==> src/rtl/dma_address_counter.sv <==
// dma_address_counter: 8237-style per-channel address / word-count generator.
// The processor programs base/current address and count registers through a 16-entry I/O
// window while the bus is not granted. Once the bus is granted, the FSM presents the granted
// channel's current address, pulses address_ready, steps address/count on xfer_done and pulses
// TC when the count expires.
// Optional feature: define DMA_AUTOINIT_EN so that, at terminal count, a channel whose mode
// autoinit bit is set reloads its current registers from base and stays unmasked.
// Address/count registers are written a byte at a time, which assumes AW = 16.
module dma_address_counter #(
    parameter int unsigned NCH = 4,
    parameter int unsigned AW  = 16
) (
    input  logic          clk,
    input  logic          reset,
    input  logic          cs,
    input  logic          IOW,
    input  logic [15:0]   address_bus,
    input  logic [7:0]    data_bus,
    input  logic          HLDA,
    input  logic [1:0]    chan_sel,
    input  logic          xfer_done,
    output logic [AW-1:0] address_out,
    output logic          address_ready,
    output logic          TC,
    output logic          busy
);

    localparam logic [1:0] StIdle   = 2'd0;
    localparam logic [1:0] StAddr   = 2'd1;
    localparam logic [1:0] StWait   = 2'd2;
    localparam logic [1:0] StUpdate = 2'd3;

    logic [1:0]     state_q, state_d;
    logic [1:0]     ch_q, ch_d;
    logic [AW-1:0]  base_addr_q [NCH];
    logic [AW-1:0]  base_addr_d [NCH];
    logic [AW-1:0]  cur_addr_q  [NCH];
    logic [AW-1:0]  cur_addr_d  [NCH];
    logic [AW-1:0]  base_cnt_q  [NCH];
    logic [AW-1:0]  base_cnt_d  [NCH];
    logic [AW-1:0]  cur_cnt_q   [NCH];
    logic [AW-1:0]  cur_cnt_d   [NCH];
    logic [NCH-1:0] mask_q, mask_d;
    logic [NCH-1:0] mode_auto_q, mode_auto_d;
    logic [NCH-1:0] mode_dec_q, mode_dec_d;
    logic           bp_q, bp_d;
    logic           iow_q;

    logic [3:0]     reg_sel;
    logic [1:0]     wr_ch;
    logic           wr_en;
    logic           mclr;
    logic           cnt_zero;

    assign reg_sel  = address_bus[3:0];
    assign wr_ch    = reg_sel[2:1];
    // Writes only on the IOW falling edge, with the bus not granted and inside the 0..15 window.
    assign wr_en    = !cs && !IOW && iow_q && !HLDA && (address_bus[15:4] == 12'h000);
    assign mclr     = wr_en && (reg_sel == 4'd13);
    assign cnt_zero = (cur_cnt_q[ch_q] == '0);

`ifndef DMA_AUTOINIT_EN
    // Mode autoinit bit is kept for software read-compatibility but has no effect here.
    logic unused_autoinit;
    assign unused_autoinit = ^mode_auto_q;
`endif

    // Transfer sequencing: channel is latched on leaving IDLE and held until return to IDLE.
    always_comb begin
        state_d = state_q;
        ch_d    = ch_q;
        unique case (state_q)
            StIdle: begin
                if (HLDA && !mask_q[chan_sel]) begin
                    state_d = StAddr;
                    ch_d    = chan_sel;
                end
            end
            StAddr: state_d = StWait;
            StWait: begin
                if (xfer_done) begin
                    state_d = StUpdate;
                end else if (!HLDA) begin
                    state_d = StIdle;
                end
            end
            StUpdate: begin
                if (cnt_zero || !HLDA) begin
                    state_d = StIdle;
                end else begin
                    state_d = StAddr;
                end
            end
            default: state_d = StIdle;
        endcase
        if (mclr) begin
            state_d = StIdle;
            ch_d    = '0;
        end
    end

    // Register file next state: transfer stepping first, then processor writes, then master clear.
    always_comb begin
        base_addr_d = base_addr_q;
        cur_addr_d  = cur_addr_q;
        base_cnt_d  = base_cnt_q;
        cur_cnt_d   = cur_cnt_q;
        mask_d      = mask_q;
        mode_auto_d = mode_auto_q;
        mode_dec_d  = mode_dec_q;
        bp_d        = bp_q;

        if (state_q == StUpdate) begin
            if (mode_dec_q[ch_q]) begin
                cur_addr_d[ch_q] = cur_addr_q[ch_q] - AW'(1);
            end else begin
                cur_addr_d[ch_q] = cur_addr_q[ch_q] + AW'(1);
            end
            cur_cnt_d[ch_q] = cur_cnt_q[ch_q] - AW'(1);
            if (cnt_zero) begin
`ifdef DMA_AUTOINIT_EN
                if (mode_auto_q[ch_q]) begin
                    cur_addr_d[ch_q] = base_addr_q[ch_q];
                    cur_cnt_d[ch_q]  = base_cnt_q[ch_q];
                end else begin
                    mask_d[ch_q] = 1'b1;
                end
`else
                mask_d[ch_q] = 1'b1;
`endif
            end
        end

        if (wr_en) begin
            if (!reg_sel[3]) begin
                // Channel address/count: BP selects low (0) or high (1) byte.
                if (reg_sel[0]) begin
                    if (bp_q) begin
                        base_cnt_d[wr_ch][15:8] = data_bus;
                        cur_cnt_d[wr_ch][15:8]  = data_bus;
                        mask_d[wr_ch]           = 1'b0;
                    end else begin
                        base_cnt_d[wr_ch][7:0] = data_bus;
                        cur_cnt_d[wr_ch][7:0]  = data_bus;
                    end
                end else begin
                    if (bp_q) begin
                        base_addr_d[wr_ch][15:8] = data_bus;
                        cur_addr_d[wr_ch][15:8]  = data_bus;
                    end else begin
                        base_addr_d[wr_ch][7:0] = data_bus;
                        cur_addr_d[wr_ch][7:0]  = data_bus;
                    end
                end
                bp_d = !bp_q;
            end else if (reg_sel == 4'd11) begin
                mode_auto_d[data_bus[1:0]] = data_bus[4];
                mode_dec_d[data_bus[1:0]]  = data_bus[5];
            end else if (reg_sel == 4'd12) begin
                bp_d = 1'b0;
            end
        end

        if (mclr) begin
            for (int i = 0; i < NCH; i++) begin
                base_addr_d[i] = '0;
                cur_addr_d[i]  = '0;
                base_cnt_d[i]  = '0;
                cur_cnt_d[i]   = '0;
            end
            mask_d      = '1;
            mode_auto_d = '0;
            mode_dec_d  = '0;
            bp_d        = 1'b0;
        end
    end

    // State registers with asynchronous active-low reset.
    always_ff @(posedge clk or negedge reset) begin
        if (!reset) begin
            state_q <= StIdle;
            ch_q    <= '0;
            for (int i = 0; i < NCH; i++) begin
                base_addr_q[i] <= '0;
                cur_addr_q[i]  <= '0;
                base_cnt_q[i]  <= '0;
                cur_cnt_q[i]   <= '0;
            end
            mask_q      <= '1;
            mode_auto_q <= '0;
            mode_dec_q  <= '0;
            bp_q        <= 1'b0;
            iow_q       <= 1'b1;
        end else begin
            state_q     <= state_d;
            ch_q        <= ch_d;
            base_addr_q <= base_addr_d;
            cur_addr_q  <= cur_addr_d;
            base_cnt_q  <= base_cnt_d;
            cur_cnt_q   <= cur_cnt_d;
            mask_q      <= mask_d;
            mode_auto_q <= mode_auto_d;
            mode_dec_q  <= mode_dec_d;
            bp_q        <= bp_d;
            iow_q       <= IOW;
        end
    end

    // Outputs decode directly from state so reset forces them low immediately.
    always_comb begin
        busy          = (state_q != StIdle);
        address_out   = busy ? cur_addr_q[ch_q] : '0;
        address_ready = (state_q == StAddr);
        TC            = (state_q == StUpdate) && cnt_zero;
    end

endmodule

==> config.mk <==
export PLATFORM = asap7
export DESIGN_NAME = dma_address_counter
export DESIGN_NICKNAME = d
export VERILOG_FILES = /design/src/rtl/dma_address_counter.sv
export SDC_FILE = /design/constraint.sdc
export NUM_CORES = 1
export LEC_CHECK = 0
export BUFFER_PORTS_ARGS = -buffer_cell BUFx3_ASAP7_75t_R
export CORE_ASPECT_RATIO = 1.75
export CORE_UTILIZATION = 66
export CORNER = TC
export CTS_CLUSTER_DIAMETER = 15
export CTS_CLUSTER_SIZE = 14
export DETAILED_ROUTE_END_ITERATION = 8
export PLACE_DENSITY = 0.88
export REMOVE_ABC_BUFFERS = 1
export SLEW_MARGIN = 20
export SYNTH_ARGS = -nofsm -noshare
export SYNTH_HDL_FRONTEND = slang
export SYNTH_SLANG_ARGS = --single-unit
==> constraint.sdc <==
# times in ps, capacitances in fF
create_clock -name clk -period 1255 [get_ports clk]
set_input_delay 62.75 -clock clk [delete_from_list [all_inputs] [get_ports clk]]
set_output_delay 62.75 -clock clk [all_outputs]
set_load 0.5 [all_outputs]
==> run metrics, run 1 <==
Final min period 679.8 ps; commonest cells after routing, fill and taps aside OA211x2, DFFASRHQNx1, TIEHIx1; Worst setup startpoint ch_q[0]; 1st-pass router iterations 4; Max VDD drop 3.719 mV; remaining global-route overflow 0; unrepaired setup endpoints after global routing false; top cells by area, synth DFFASRHQNx1, OA211x2, AO21x1, NAND2x1, BUFx2; fin nets approximately 1,300; Die W 13.34 um; I/O pin count 51; Post-CTS Hold Buffers 2; Diodes inserted 0; Slowest-stage cell, CP INVx1; Worst Setup EP TC; HPWL Detailed 2399 um; Synth Register Bits 142; clock buffer depth 2; post-CTS sizing 0; Total Routed Length 3561 um; Avg Cell Area, Syn 0.1296 um^2; setup_tns 0 ps; flop2flop setup slack 679 ps; area delta synth->final 9.455%; slew of the pin with the lowest slew margin 295.7 ps; TritonCTS Buffers 17; Register Area 53.83 um^2; Total Routing Usage GR 14.86%; status completed; Slew Viols, Final 0; post-synth top area cell DFFASRHQNx1; most frequent CP cell INVx1; Final Core Density 73.15%; Multi-input gate area a little over 80 um^2; DRC 0; clock root cell BUFx4; CTS tree built; Final period util 54.17%; slew margin rel. 7.600%; vias in the first global route 10,353; terminus of the critical flop-to-flop path state_q[0]; clock sinks around 140; Lkg Pwr 0.1130 uW; Max H-tree Level 4; Async SR Flop Fraction 100.0%; mapped cell area 148.7 um^2; Initial Util about two thirds; PwrDens approximately 6000 nW/um^2; Crit path largest cell delay just over 100 ps; PortBufs 50; warnings from Yosys 1; critical path arrival 617 ps; Setup-failing EPs final 0; post-route design area 162.7 um^2; DP Area 156.8 um^2; first-pass GRT wire length approximately 5500 um; total number of vias between 10,000 and 15,000; HP Class input pin to async pin; post-synth cell types 35; final hold vios 0; number of vias per cell 8.161; critical register-to-register path startpoint ch_q[0]; worst skew pair latency 87 ps; layout cell share with drive strength beyond 1 around a third; share of the yosys chip area belonging to registers 36.21%; pin count of the biggest net entering global routing 135; max cap viols 0; Die Area 291.6 um^2; commonest non-fill, non-tap cell in the layout OA211x2; wire per inst ~2.5 um; num rows between 70 and 80; fillers approximately 1,200; Post-DRT Antenna Nets 0; Critical Path RT about 1200 ps; reg2reg path depth 9; core area 222.4 um^2; skew final 6.286 ps; Crit Path Max Fanout 134; Crit Path Class flip-flop to output pin; CP Capture Type output pin; setup bufs post-CTS 0; Post-Synthesis Cells approximately 1,100; Startpoint Class flip-flop; Final GP Congestion 0.5791; number of DRC markers in iteration 0 about 340; Synth Flop Type DFFASRHQNx1; clk slew on worst S/H paths 15 ps; top-area cell type share of the netlist area 36.21%; die height 21.85 um; top achievable clock speed 1471 MHz; crit path cell chain BUFx10 -> INVx1 -> OAI21x1 -> AO21x1 -> OR5x1 -> OR4x1 -> OR3x1 -> INVx1 -> BUFx3
==> layout make-up <==
class / count / share of cell area (%)
multi-input combinational: 778 / 50.04
tap: 146 / 2.616
tie: 142 / 3.817
sequential: 142 / 33.08
timing repair buffer: 66 / 3.808
clock buffer: 24 / 2.849
clock inverter: 7 / 0.3495
inverter: 128 / 3.441
==> cells by family (layout without fill, tap and decap cells) <==
| group | count (synthesis) | in the layout | synth area share [%] |
|---|---|---|---|
| flip-flops | 142 | 142 | 36.21 |
| AND/OR/NAND/NOR | 327 | 327 | 19.98 |
| XOR/XNOR | 31 | 31 | 3.393 |
| buffers and inverters | 226 | 225 | 8.994 |
| AO/OA/AOI/OAI | 420 | 420 | 31.39 |
| other | 1 | 142 | 0.02942 |
==> layer usage <==
layer  track usage [%]  routed length (um)  up-vias
M6                   0                   0        0
M2               30.49                 955     6389
M1                   -                   -     4174
M3               34.28                2024     1029
M7                   0                   0        -
M4               3.029                 467      103
M5               3.980                 114        0
==> cells in the mapped netlist (29+ instances only) <==
cell type / n
OR2x2: 29
OR3x1: 31
AND2x2: 45
AO21x1: 120
NAND2x1: 107
DFFASRHQNx1: 142
OAI21x1: 40
NOR2x1: 49
OA21x2: 40
OA211x2: 153
BUFx2: 85
INVx1: 128
==> state kept, by name, summed over array words and instances, names as in the netlist <==
signal,flops
cur_cnt_q,64
bp_q,1
cur_addr_q,64
mask_q,4
ch_q,2
mode_dec_q,4
iow_q,1
state_q,2
==> power breakdown <==
| group | internal [uW] | switching, uW |
|---|---|---|
| clock | 78.0 | 54.3 |
| sequential | 218 | 41.8 |
| combinational | 300 | 285 |
| total | 595 | 381 |
==> worst min-delay path by stage <==
stage	endpoint	start	cells past startpoint
finish	cur_addr_q[23]	reset	2
global route	cur_addr_q[17]	reset	2
CTS	cur_addr_q[55]	reset	1
detailed placement	iow_q	IOW	1
global placement	mode_dec_q[1]	mode_dec_q[1]	2
floorplan	iow_q	reset	0
==> through the flow <==
step	std cells	worst slack, ps	hold slack (ps)	power, uW
after floorplan	1190	388.6	36.08	753.7
after global placement	1397	752.6	67.50	826.9
after detailed placement	1397	754.0	67.80	833.5
after CTS	1430	661.0	2.853	966.3
after global routing	1433	583.0	0.5465	1002
final	1433	575.2	2.407	976.1
==> worst max-delay path, delay by kind of cell, from the launching register on <==
family          cells  cell delay [ps]
simple gates        3              163
flops               1               60
buf+inv             4              167
compound gates      2               53
No activity file was read; power rests on OpenSTA's default activity.
==> run 2: changes to the inputs <==
Settings changed: CORE_UTILIZATION 66 to 57, PLACE_DENSITY 0.88 to 0.81.
Clock period 1255 ps to 620 ps, I/O delays scaled along.
==> run 2 against run 1 <==
Sequential cell count stayed put. Utilization decreased by 8.5 points. Cell count is 2.9% higher. Routed wire length rose by 6.9%.
==> run metrics, run 2 (synthesis gave the netlist of run 1 again) <==
number of vias per cell 8.197 (was 8.161); worst slack, placed 132.6 ps (was 754.0 ps); TritonCTS Buffers 17 (unchanged); global routing usage on M3 32.46% (was 34.28%); pin count of the biggest net entering global routing 71 (was 135); number of DRC markers in iteration 0 341 (was 338); Final Core Density 64.66% (was 73.15%); I/O pin count 51 (unchanged); commonest non-fill, non-tap cell in the layout OA211x2 (unchanged); clock sinks 142 (unchanged); Final GP Congestion 0.6063 (was 0.5791); Final period util 91.85%; top achievable clock speed 1756 MHz; DRC 0 (unchanged); Switch Pwr 778.1 uW (was 380.7 uW); CP Capture Type output pin (unchanged); die height 23.36 um (was 21.85 um); Die W 14.21 um (was 13.34 um); Crit Path Class flip-flop to output pin (unchanged); sequential power share 26.6% (about the same); PwrDens 12,020 nW/um^2 (was 5999 nW/um^2); num rows 78 (was 73); Post-DRT Antenna Nets 0 (unchanged); Logic pwr share 59.7% (was 59.9%); Pint 1211 uW (was 595.3 uW); Max H-tree Level 4 (unchanged); Register Area 53.83 um^2 (unchanged); clock root cell BUFx4 (unchanged); CTS tree built (unchanged); total number of vias 12,090 (was 11,695); 1st-pass router iterations 4 (unchanged); Final min period 569.5 ps; slew of the pin with the lowest slew margin 228.7 ps (was 295.7 ps); final worst setup slack 50.54 ps (was 575.2 ps); remaining global-route overflow 0 (unchanged); Setup-failing EPs final 0 (unchanged); status completed (unchanged); clk slew on worst S/H paths 16 ps (was 15 ps); wire per inst 2.582 um (was 2.485 um); clock share of power 13.7% (was 13.6%); Net Sw Frac 39.11% (was 39.00%); Hold WS 2.303 ps (was 2.407 ps); slew margin rel. 28.52% (was 7.600%); commonest cells after routing, fill and taps aside OA211x2, DFFASRHQNx1, TIEHIx1 (unchanged); M4 usage 2.974% (was 3.029%); Multi-input gate area 81.41 um^2 (unchanged); Diodes inserted 0 (unchanged); Max VDD drop 3.733 mV (was 3.719 mV); setup_tns 0 ps (unchanged); flop2flop setup slack 116 ps (was 679 ps); setup bufs post-CTS 0 (unchanged); Initial Util 58.10% (was 66.83%); HP Class input pin to flip-flop (was input pin to async pin); Critical Path RT 589 ps (was 1192 ps); Overall Power 1989 uW (was 976.1 uW); skew final 7.243 ps (was 6.286 ps); worst skew pair latency 89 ps (was 87 ps); HPWL Detailed 2611 um (was 2399 um); max cap viols 0 (unchanged); M2 Use GR 27.63% (was 30.49%); critical path arrival 538 ps (was 617 ps); Startpoint Class flip-flop (unchanged); Slowest-stage cell, CP DFFASRHQNx1 (was INVx1); crit path cell chain BUFx3 -> INVx1 -> OAI21x1 -> AO21x1 -> OR5x1 -> OR4x1 -> OR3x1 -> INVx1 -> BUFx3 (was BUFx10 -> INVx1 -> OAI21x1 -> AO21x1 -> OR5x1 -> OR4x1 -> OR3x1 -> INVx1 -> BUFx3); PortBufs 50 (unchanged); Crit path largest cell delay 102 ps (was 101 ps); layout cell share with drive strength beyond 1 33.74% (was 32.09%); first-pass GRT wire length 5773 um (was 5485 um); Total Routing Usage GR 14.13% (was 14.86%); Total Routed Length 3808 um (was 3561 um); fin nets 1,340 (was 1,307); unrepaired setup endpoints after global routing false (unchanged); vias in the first global route 10,840 (was 10,353); Largest regs cur_addr_q (64), cur_cnt_q (64) (unchanged); Die Area 331.9 um^2 (was 291.6 um^2); fillers 1,360 (was 1,178); final hold vios 0 (unchanged); clock buffer depth 2 (unchanged); core area 255.9 um^2 (was 222.4 um^2); Slew Viols, Final 0 (unchanged); area delta synth->final 11.30% (was 9.455%); Lkg Pwr 0.1160 uW (was 0.1130 uW); Top Usage Layer GRT M3 (unchanged); Crit Path Max Fanout 20 (was 134)
-- run 2: power groups by stage --
stage	Clock [uW]	Sequential [uW]	Combinational [uW]
finish	272	529	1190
global route	280	535	1230
CTS	272	528	1170
detailed placement	0	533	1160
global placement	0	532	1150
floorplan	0	560	965
-- run 2: final timing paths --
path | to | from | cells after the start
worst max register to register | cur_addr_q[14] | ch_q[0] | 9
max in group asynchronous | cur_addr_q[4] | reset | 5
min in group asynchronous | cur_cnt_q[33] | reset | 4
worst min register to register | mode_dec_q[1] | mode_dec_q[1] | 2
worst min-delay path | cur_addr_q[26] | data_bus[2] | 3
worst max-delay path | TC | ch_q[0] | 9
-- run 2: critical path, delay by kind of cell (launching register included) --
kind / cells / cell delay, ps
AO/OA/AOI/OAI: 2 / 48
buffers and inverters: 4 / 131
flip-flops: 1 / 102
AND/OR/NAND/NOR: 3 / 162
-- run 2: through the flow --
stage | cells | cell area [um^2]
3_3_place_gp | 1415 | 158.0
6_report | 1475 | 165.5
5_1_grt | 1475 | 165.5
2_1_floorplan | 1190 | 147.1
3_5_place_dp | 1415 | 158.0
4_1_cts | 1473 | 165.3
-- run 2: cell type report --
type | instances | area share, %
Sequential cell | 142 | 32.53
Inverter | 128 | 3.384
Tie cell | 142 | 3.754
Multi-Input combinational cell | 778 | 49.21
Tap cell | 156 | 2.749
Clock buffer | 24 | 2.846
Clock inverter | 6 | 0.3349
Timing Repair Buffer | 99 | 5.190
-- run 2: repair_timing --
action	CTS	global route
hold buffers	28	2
setup endpoints to repair	0	0
resized for setup	0	0
endpoints found under the hold margin	161	6
-- run 2: per-layer routing --
metal | wire length (um) | part of all wire [%] | up-vias
M1 | - | - | 4241
M2 | 1032 | 27 | 6583
M3 | 2106 | 55 | 1100
M4 | 479 | 13 | 158
M5 | 174 | 4.6 | 4
M6 | 2 | 0.053 | 4
M7 | 13 | 0.34 | -
==> run 3: changes to the inputs <==
Settings changed: CORE_UTILIZATION 57 to 51, PLACE_DENSITY 0.81 to 0.74.
==> run 3 against run 2 <==
Global-route usage shrank 1.8 points. Sequential share of layout area shrank 0.24 points. Die area grew 10%. Via count shrank 1.9%. Clock-buffer cell count shrank 2. Utilization shrank 6.8 points. Critical path type unchanged. Largest power group unchanged.
==> run metrics, run 3 (synthesis gave the netlist of run 1 again) <==
status completed (unchanged); Overall Power 2066 uW (was 1989 uW); Largest regs cur_addr_q (64), cur_cnt_q (64) (unchanged); max cap viols 0 (unchanged); I/O pin count 51 (unchanged); wire per inst 2.572 um (was 2.582 um); slew of the pin with the lowest slew margin 216.6 ps (was 228.7 ps); vias in the first global route 10,512 (was 10,840); Final period util 98.28% (was 91.85%); clock buffer depth 2 (unchanged); die height 24.58 um (was 23.36 um); CTS tree built (unchanged); worst skew pair latency 80 ps (was 89 ps); HP Class input pin to async pin (was input pin to flip-flop); final hold vios 0 (unchanged); 1st-pass router iterations 4 (unchanged); skew final 7.025 ps (was 7.243 ps); Total Routing Usage GR 12.35% (was 14.13%); clock root cell BUFx8 (was BUFx4); Net Sw Frac 38.59% (was 39.11%); unrepaired setup endpoints after global routing false (unchanged); Post-DRT Antenna Nets 0 (unchanged); setup bufs post-CTS 0 (unchanged); critical path arrival 578 ps (was 538 ps); Lkg Pwr 0.1179 uW (was 0.1160 uW); Switch Pwr 797.1 uW (was 778.1 uW); Max VDD drop 6.243 mV (was 3.733 mV); HPWL Detailed 2569 um (was 2611 um); CP Capture Type output pin (unchanged); Final min period 609.3 ps (was 569.5 ps); Crit Path Class flip-flop to output pin (unchanged); total number of vias 11,857 (was 12,090); clock sinks 142 (unchanged); area delta synth->final 12.12% (was 11.30%); num rows 83 (was 78); Max H-tree Level 4 (unchanged); Die W 14.91 um (was 14.21 um); Crit Path Max Fanout 115 (was 20); Diodes inserted 0 (unchanged); worst slack, placed 133.6 ps (was 132.6 ps); layout cell share with drive strength beyond 1 33.03% (was 33.74%); Pint 1268 uW (was 1211 uW); number of vias per cell 8.061 (was 8.197); Final GP Congestion 0.5924 (was 0.6063); commonest cells after routing, fill and taps aside OA211x2, DFFASRHQNx1, TIEHIx1 (unchanged); core area 288.0 um^2 (was 255.9 um^2); first-pass GRT wire length 5745 um (was 5773 um); setup_tns 0 ps (unchanged); Setup-failing EPs final 0 (unchanged); fillers 1,543 (was 1,360); sequential power share 25.4% (was 26.6%); Initial Util 51.62% (was 58.10%); number of DRC markers in iteration 0 326 (was 341); Logic pwr share 57.6% (was 59.7%); Die Area 366.4 um^2 (was 331.9 um^2); clock share of power 17.0% (was 13.7%); slew margin rel. 32.30% (was 28.52%); commonest non-fill, non-tap cell in the layout OA211x2 (unchanged); TritonCTS Buffers 17 (unchanged); PortBufs 50 (unchanged); Critical Path RT 589 ps (about the same); final worst setup slack 10.68 ps (was 50.54 ps); Final Core Density 57.87% (was 64.66%); clk slew on worst S/H paths 12 ps (was 16 ps); Total Routed Length 3784 um (was 3808 um); fin nets 1,324 (was 1,340); top achievable clock speed 1641 MHz (was 1756 MHz); Slew Viols, Final 0 (unchanged); DRC 0 (unchanged); Startpoint Class flip-flop (unchanged); remaining global-route overflow 0 (unchanged); PwrDens 12,390 nW/um^2 (was 12,020 nW/um^2); pin count of the biggest net entering global routing 116 (was 71)
==> run 3: cell count changes in the layout (fill, tap and decap cells not counted), sizes merged <==
cell,previous run,this run
INV,134,137
CKINVDC,0,1
BUF,123,105
==> run 3: path summary, 6_finish.rpt <==
check	slack, ps	depth (start not counted)	start	endpoint
max	11	9	ch_q[0]	TC
min	6	4	reset	mask_q[3]
max reg2reg	75	9	ch_q[0]	cur_cnt_q[28]
min reg2reg	69	2	mode_dec_q[3]	mode_dec_q[3]
max in group asynchronous	509	5	reset	cur_addr_q[0]
min in group clk	7	4	IOW	iow_q
==> run 3: power groups by stage <==
stage	Clock [uW]	Combinational (uW)	Sequential, uW
after floorplan	0	965	560
final	351	1190	525
after global routing	361	1230	531
after detailed placement	0	1170	530
after CTS	352	1180	525
after global placement	0	1160	529
==> run 3: timing repair <==
action	4_1_cts	5_1_grt
endpoints found under the setup margin	0	0
endpoints found under the hold margin	83	0
hold buffers	18	0
gates resized for setup	0	0
==> run 3: per-stage QoR <==
stage	std cells	instance area [um^2]	hold slack [ps]
floorplan	1190	147.1	4.332
global placement	1421	158.0	35.81
detailed placement	1421	158.0	36.15
CTS	1471	166.7	0.3449
global route	1471	166.7	2.889
finish	1471	166.7	5.750
==> run 3: final cells by class <==
cell class / instances / area (um^2) / area share [%]
well taps: 166 / 4.841 / 2.904
inverters: 128 / 5.599 / 3.359
multi-input cells: 778 / 81.41 / 48.85
tie cells: 142 / 6.211 / 3.726
clock buffers: 22 / 6.240 / 3.744
flip-flops and latches: 142 / 53.83 / 32.30
repair buffers: 83 / 7.421 / 4.452
clock inverters: 10 / 1.123 / 0.6735
==> run 3: per-layer routing <==
layer	vias up	GRT usage (%)	part of all wire, %	wire (um)
M1	4209	-	-	-
M2	6608	24.38	29	1113
M3	940	29.10	57	2159
M4	100	2.305	10	386
M5	0	3.659	3.3	124
M6	0	0	0	0
M7	-	0	0	0
==> run 3: worst max-delay path, stage by stage, from the launching register on <==
cell and delay, ps:
DFFASRHQNx1 59, BUFx10 47, INVx1 89, OAI21x1 17
AO21x1 33, OR5x1 77, OR4x1 53, OR3x1 34
INVx1 10, BUFx3 16
